$ cat src/rtl/cdb_arb_bcast_pkg.sv
// Shared widths and result types for the buffered common data bus.
// Tag/ROB/data widths live here because the entry types are built from them.
package cdb_arb_bcast_pkg;

  localparam int PRF_ENTRY    = 64;
  localparam int DATA_W       = 32;
  localparam int ROB_ID_WIDTH = 5;
  localparam int TAG_W        = $clog2(PRF_ENTRY);

  typedef struct packed {
    logic                    wen;
    logic [TAG_W-1:0]        tag;
    logic [ROB_ID_WIDTH-1:0] rob_id;
    logic [DATA_W-1:0]       data;
  } cdb_entry_t;

  typedef struct packed {
    cdb_entry_t entry;
    logic [2:0] src;
  } cdb_lane_t;

  // Only ever called with idx < 2*n, so one conditional subtract wraps it.
  function automatic int wrap_idx(input int idx, input int n);
    return (idx >= n) ? idx - n : idx;
  endfunction

endpackage

$ cat src/rtl/cdb_arb_bcast_src_fifo.sv
// Per-source result FIFO: registered head, push/pop in the same cycle keeps
// the count, clear empties it at the next edge.
module cdb_src_fifo import cdb_arb_bcast_pkg::*; #(
  parameter int  FIFO_DEPTH = 2,
  parameter type entry_t    = cdb_entry_t
) (
  input  logic   clk,
  input  logic   rst,
  input  logic   clear,
  input  logic   push,
  input  logic   pop,
  input  entry_t push_data,
  output entry_t head,
  output logic   empty,
  output logic   full
);

  localparam int PTR_W = (FIFO_DEPTH > 1) ? $clog2(FIFO_DEPTH) : 1;
  localparam int CNT_W = $clog2(FIFO_DEPTH + 1);

  entry_t           mem_q [FIFO_DEPTH];
  entry_t           mem_d [FIFO_DEPTH];
  logic [PTR_W-1:0] rd_ptr_q, rd_ptr_d;
  logic [PTR_W-1:0] wr_ptr_q, wr_ptr_d;
  logic [CNT_W-1:0] count_q, count_d;

  function automatic logic [PTR_W-1:0] ptr_inc(input logic [PTR_W-1:0] p);
    if (int'(p) == FIFO_DEPTH - 1) return '0;
    return p + PTR_W'(1);
  endfunction

  assign head  = mem_q[rd_ptr_q];
  assign empty = (count_q == '0);
  assign full  = (count_q == CNT_W'(FIFO_DEPTH));

  // The top only pushes when not full and only pops when not empty.
  always_comb begin
    mem_d    = mem_q;
    rd_ptr_d = rd_ptr_q;
    wr_ptr_d = wr_ptr_q;
    count_d  = count_q;
    if (clear) begin
      rd_ptr_d = '0;
      wr_ptr_d = '0;
      count_d  = '0;
    end else begin
      if (push) begin
        mem_d[wr_ptr_q] = push_data;
        wr_ptr_d        = ptr_inc(wr_ptr_q);
      end
      if (pop) rd_ptr_d = ptr_inc(rd_ptr_q);
      if (push && !pop) count_d = count_q + CNT_W'(1);
      else if (pop && !push) count_d = count_q - CNT_W'(1);
    end
  end

  always_ff @(posedge clk) begin
    if (rst) begin
      rd_ptr_q <= '0;
      wr_ptr_q <= '0;
      count_q  <= '0;
    end else begin
      rd_ptr_q <= rd_ptr_d;
      wr_ptr_q <= wr_ptr_d;
      count_q  <= count_d;
    end
    mem_q <= mem_d;
  end

endmodule

$ cat src/rtl/cdb_arb_bcast.sv
// Buffered common data bus: per-source FIFOs, round-robin pick of up to
// NUM_LANES heads per cycle, broadcast to PRF/ROB/wakeup.
module cdb_arb_bcast import cdb_arb_bcast_pkg::*; #(
  parameter int NUM_SRC    = 8,
  parameter int NUM_LANES  = 3,
  parameter int FIFO_DEPTH = 2
) (
  input  logic                                       clk,
  input  logic                                       rst,
  input  logic                                       flush,
  input  logic [NUM_SRC-1:0]                         src_valid,
  output logic [NUM_SRC-1:0]                         src_ready,
  input  logic [NUM_SRC-1:0]                         src_wen,
  input  logic [NUM_SRC-1:0][TAG_W-1:0]              src_tag,
  input  logic [NUM_SRC-1:0][ROB_ID_WIDTH-1:0]       src_rob_id,
  input  logic [NUM_SRC-1:0][DATA_W-1:0]             src_data,
  output logic [NUM_LANES-1:0]                       cdb_valid,
  output logic [NUM_LANES-1:0]                       cdb_wen,
  output logic [NUM_LANES-1:0][TAG_W-1:0]            cdb_tag,
  output logic [NUM_LANES-1:0][ROB_ID_WIDTH-1:0]     cdb_rob_id,
  output logic [NUM_LANES-1:0][DATA_W-1:0]           cdb_data,
  output logic [NUM_LANES-1:0][$clog2(NUM_SRC)-1:0]  cdb_src,
  output logic [PRF_ENTRY-1:0]                       wakeup_vec,
  output logic [31:0]                                stall_cnt
);

  localparam int SRC_W = $clog2(NUM_SRC);

  cdb_entry_t         push_entry [NUM_SRC];
  cdb_entry_t         head       [NUM_SRC];
  logic [NUM_SRC-1:0] push, pop, empty, full;
  logic [SRC_W-1:0]   rr_ptr_q, rr_ptr_d;
  logic [31:0]        stall_cnt_q, stall_cnt_d;

  // Readiness comes only from registered occupancy, so a full FIFO stays
  // closed even in the cycle its head is being granted.
  assign src_ready = ~full & {NUM_SRC{~flush}};
  assign push      = src_valid & src_ready;
  assign stall_cnt = stall_cnt_q;

  for (genvar i = 0; i < NUM_SRC; i++) begin : g_src
    assign push_entry[i] = '{wen: src_wen[i], tag: src_tag[i],
                             rob_id: src_rob_id[i], data: src_data[i]};

    cdb_src_fifo #(
      .FIFO_DEPTH (FIFO_DEPTH),
      .entry_t    (cdb_entry_t)
    ) u_fifo (
      .clk       (clk),
      .rst       (rst),
      .clear     (flush),
      .push      (push[i]),
      .pop       (pop[i]),
      .push_data (push_entry[i]),
      .head      (head[i]),
      .empty     (empty[i]),
      .full      (full[i])
    );
  end

  always_comb begin
    int lane;
    int busy;
    int idx;
    lane        = 0;
    busy        = 0;
    idx         = 0;
    pop         = '0;
    rr_ptr_d    = rr_ptr_q;
    cdb_valid   = '0;
    cdb_wen     = '0;
    cdb_tag     = '0;
    cdb_rob_id  = '0;
    cdb_data    = '0;
    cdb_src     = '0;
    wakeup_vec  = '0;
    stall_cnt_d = stall_cnt_q;
    // Flush suppresses every grant, which also holds rr_ptr and blocks pops.
    for (int k = 0; k < NUM_SRC; k++) begin
      idx = wrap_idx(int'(rr_ptr_q) + k, NUM_SRC);
      if (!empty[idx]) begin
        busy = busy + 1;
        if (lane < NUM_LANES && !flush) begin
          pop[idx]         = 1'b1;
          cdb_valid[lane]  = 1'b1;
          cdb_wen[lane]    = head[idx].wen;
          cdb_tag[lane]    = head[idx].tag;
          cdb_rob_id[lane] = head[idx].rob_id;
          cdb_data[lane]   = head[idx].data;
          cdb_src[lane]    = SRC_W'(idx);
          if (head[idx].wen) wakeup_vec[head[idx].tag] = 1'b1;
          rr_ptr_d = SRC_W'(wrap_idx(idx + 1, NUM_SRC));
          lane     = lane + 1;
        end
      end
    end
    if (!flush && busy > NUM_LANES && stall_cnt_q != 32'hFFFF_FFFF)
      stall_cnt_d = stall_cnt_q + 32'd1;
  end

  always_ff @(posedge clk) begin
    if (rst) begin
      rr_ptr_q    <= '0;
      stall_cnt_q <= '0;
    end else begin
      rr_ptr_q    <= rr_ptr_d;
      stall_cnt_q <= stall_cnt_d;
    end
  end

endmodule

$ cat config.mk
export PLATFORM = ihp-sg13g2
export DESIGN_NAME = cdb_arb_bcast
export DESIGN_NICKNAME = d
export VERILOG_FILES = /design/src/rtl/cdb_arb_bcast_pkg.sv /design/src/rtl/cdb_arb_bcast_src_fifo.sv /design/src/rtl/cdb_arb_bcast.sv
export SDC_FILE = /design/constraint.sdc
export NUM_CORES = 2
export LEC_CHECK = 0
export BUFFER_PORTS_ARGS = -buffer_cell sg13g2_buf_2
export CORE_MARGIN = 20
export CORE_UTILIZATION = 39
export DETAILED_ROUTE_END_ITERATION = 8
export PLACE_DENSITY = 0.65
export SYNTH_ARGS = -nofsm -noshare
export SYNTH_HDL_FRONTEND = slang
export SYNTH_SLANG_ARGS = --single-unit
$ cat constraint.sdc
create_clock -name clk -period 2.31 [get_ports clk]
set_input_delay 0 -clock clk [delete_from_list [all_inputs] [get_ports clk]]
set_output_delay 0 -clock clk [all_outputs]
set_load 0.05 [all_outputs]
==> results_dict.tcl <==
set metrics [dict create \
    ys.warnings.count 1 \
    hp-class "in -> reg" \
    grt_pass1_vias 58450 \
    crit_chain "buf_8, buf_1, nor2_2, xnor2_1, mux2_1, xnor2_1, a221oi_1, buf_1, nor4_2, buf_2, buf_1, buf_8, nor2_2, buf_1, nand3_1, buf_2, buf_16, o21ai_1, buf_4, buf_16" \
    synth-seq-area-share_pct 35.18 \
    slew_violations 0 \
    ys_seq_elements 771 \
    drive_above_1_share_pct 18.59 \
    finalNetCount 9223 \
    layout_common_cells "mux2_1 (1689), buf_1 (1028), tiehi (771)" \
    synth_area_per_cell_um2 17.66 \
    clock_path_buffers 3 \
    core_area_mm2 0.2734 \
    dr_wl_metal4_mm 34.88 \
    status "finished, violations left" \
    critical_path.max_stage_delay_ns 0.31 \
    antenna_found_initial 7 \
    violations "fanout limit, setup timing" \
    startpoint_type "flop" \
    overflow 0 \
    critPathTopFamily "buffers and inverters" \
    synth_ff_type "dfrbpq_1" \
    cts_tree "done" \
    cts.sinks 771 \
    vias 59040 \
    critPathMaxFanout 6 \
    wire_per_inst_um 41.54 \
    powerDensity_mw_per_mm2 544.3 \
    arrival_ns 3.14 \
    synthMuxAreaShare_pct 35.88 \
    min_period_ns 3.141 \
    end_kind "output pin" \
    worst_slew_margin_rel_pct 83.21 \
    die-area_mm2 0.3189 \
    grt_pass1_wl_mm 504.3 \
    wl_metal3_mm 176.3 \
    tapCellCount 0 \
    max_freq_mhz 318.4 \
    synth_xor_area_share_pct 0.5678 \
    netlist_instances 6079 \
    place.detailed.hpwl_mm 306.9 \
    dp_slack_ns -0.5509 \
    dr.pass1.iters 5 \
    syn_to_final_growth_pct 36.12 \
    port_buffers 610 \
    synth_compound_area_share_pct 10.86 \
    ir_drop_v 0.01355 \
    drt_iter0_drc 5582 \
    gp_congestion 0.6126 \
    skew_ns 0.02047 \
    synth_comb_area_leader "multiplexers" \
    clk_latency_ns 0.39 \
    crit_type "reg -> out" \
    via_per_inst 6.652 \
    metal2Wirelength_mm 153.3 \
    syn_area_mm2 0.1074 \
    numCtsBuffers 114 \
    drc 0 \
    layout_commonest_cell "mux2_1" \
    row_count 138 \
    fill_cells 14600 \
    synth-simple-area-share_pct 10.14 \
    yosys.cell_types.count 40 \
    drt-total-wl_mm 368.7 \
    crit_buf_inv 11 \
    dpl.cell_count 8250 \
    fanout_violations 1 \
    path_clk_slew_ns 0.03 \
    rsz0062_at_grt "true" \
    post-route-period-util_pct 136.0 \
    drv_cap 0 \
    grt_usage_pct 14.21 \
    p_leak_nw 9274 \
    die_w_um 564.7 \
    setup_viol 267 \
    start_util_pct 39.27 \
    required_ns 2.31 \
    tightest_slew_ns 0.4209 \
    ant_nets 0 \
    cp_common_cell "buf_1" \
    final_cells 8875 \
    die_h_um 564.7 \
    design_power_total_w 0.07956 \
    grt_max_degree 17 \
    ioPinCount 611 \
    hold_violations 0 \
    cts_max_level 4 \
    worst_path_max_delay_cell "o21ai_1" \
    clock-root-buffer "buf_16" \
    fin_ws_ns -0.8312 \
]
[registers in the layout, indices dropped and copies added, names as in the netlist]
signal                 cells
g_src.u_fifo.count_q      16
g_src.u_fifo.wr_ptr_q      8
g_src.u_fifo.rd_ptr_q      8
rr_ptr_q                   3
g_src.u_fifo.mem_q       704
stall_cnt                 32
[metal layers]
metal	share of wire (%)	up-vias	global-route usage (%)
Metal1	-	27810	-
Metal2	42	27170	29.58
Metal3	48	3811	25.20
Metal4	9.5	249	2.215
Metal5	1.1	-	0.3231
[tightest hold or removal path, delay by kind of cell]
| kind | cells | cell delay [ns] |
|---|---|---|
| buf+inv | 2 | 0.46 |
| compound gates | 1 | 0.04 |
[per-stage QoR]
| step | utilization (%) | setup TNS (ns) | hold WS, ns | instance area (µm²) |
|---|---|---|---|---|
| 2_1_floorplan | - | -5.095 | 0.1286 | 113000 |
| 3_3_place_gp | 46.74 | -62.85 | 0.1809 | 127800 |
| 3_5_place_dp | 46.74 | -71.17 | 0.1863 | 127800 |
| 4_1_cts | 52.40 | -154.50 | 0.04142 | 143300 |
| 5_1_grt | 53.46 | -196.62 | 0.05308 | 146200 |
| 6_report | 53.46 | -146.98 | 0.1675 | 146200 |
[power breakdown]
part           internal, W  switching [W]
Sequential          0.0216       0.000977
Clock              0.00815        0.00429
Combinational       0.0210         0.0236
Total               0.0507         0.0289
[Yosys cell counts (2+ instances only)]
cell type,number,area share [%]
a22oi_1,368,3.7
a21o_1,22,0.26
and3_1,13,0.15
mux4_1,202,7.2
xnor2_1,36,0.49
dfrbpq_1,771,35
inv_1,157,0.80
a221oi_1,175,2.4
buf_2,161,1.4
xor2_1,6,0.081
buf_16,2,0.084
nor4_1,18,0.18
nor2_1,396,2.7
nor3_2,6,0.091
mux2_1,1698,29
nor3_1,117,0.99
buf_1,561,3.8
or4_1,9,0.12
and2_1,42,0.35
nor2b_1,46,0.39
nand4_1,58,0.59
buf_4,54,0.73
or3_1,21,0.25
nand3_1,99,0.84
a21oi_1,159,1.3
o21ai_1,371,3.1
nor2_2,10,0.10
nand3b_1,7,0.083
nand2b_1,37,0.31
nand2_1,361,2.4
a21oi_2,3,0.041
or2_1,57,0.48
nor4_2,2,0.041
and4_1,2,0.027
buf_8,27,0.59
[cell families after synthesis]
family	count (synthesis)
AO/OA/AOI/OAI	1098
XOR/XNOR	42
buffers and inverters	963
flip-flops	771
multiplexers	1901
other	1
AND/OR/NAND/NOR	1303
[worst paths after layout]
| kind | start | to | slack [ns] | cells past startpoint |
|---|---|---|---|---|
| worst max register to register | rr_ptr_q[0] | g_src[1].u_fifo.count_q[1] | -0.43 | 21 |
| worst min register to register | g_src[5].u_fifo.mem_q[52] | g_src[5].u_fifo.mem_q[52] | 0.31 | 1 |
| worst min-delay path | rst | stall_cnt[3] | 0.17 | 3 |
| worst max-delay path | rr_ptr_q[0] | cdb_data[3] | -0.83 | 20 |
[cell type report]
cell class | instances | area [µm²] | share of cell area, %
Antenna cell | 1 | 5.443 | 0.003724
Clock buffer | 130 | 5897 | 4.034
Inverter | 158 | 881.8 | 0.6033
Tie cell | 771 | 5596 | 3.828
Timing Repair Buffer | 2700 | 33570 | 22.97
Sequential cell | 771 | 37780 | 25.85
Multi-Input combinational cell | 4344 | 62440 | 42.71
[timing repair]
item | in CTS | in global routing
setup buffers | 119 | 84
gates resized for setup | 456 | 410
endpoints found under the setup margin | 266 | 267
endpoints found under the hold margin | 731 | 0
hold buffers | 361 | 0
pin swaps | 131 | 193
Power figures use the tool's default switching activity.
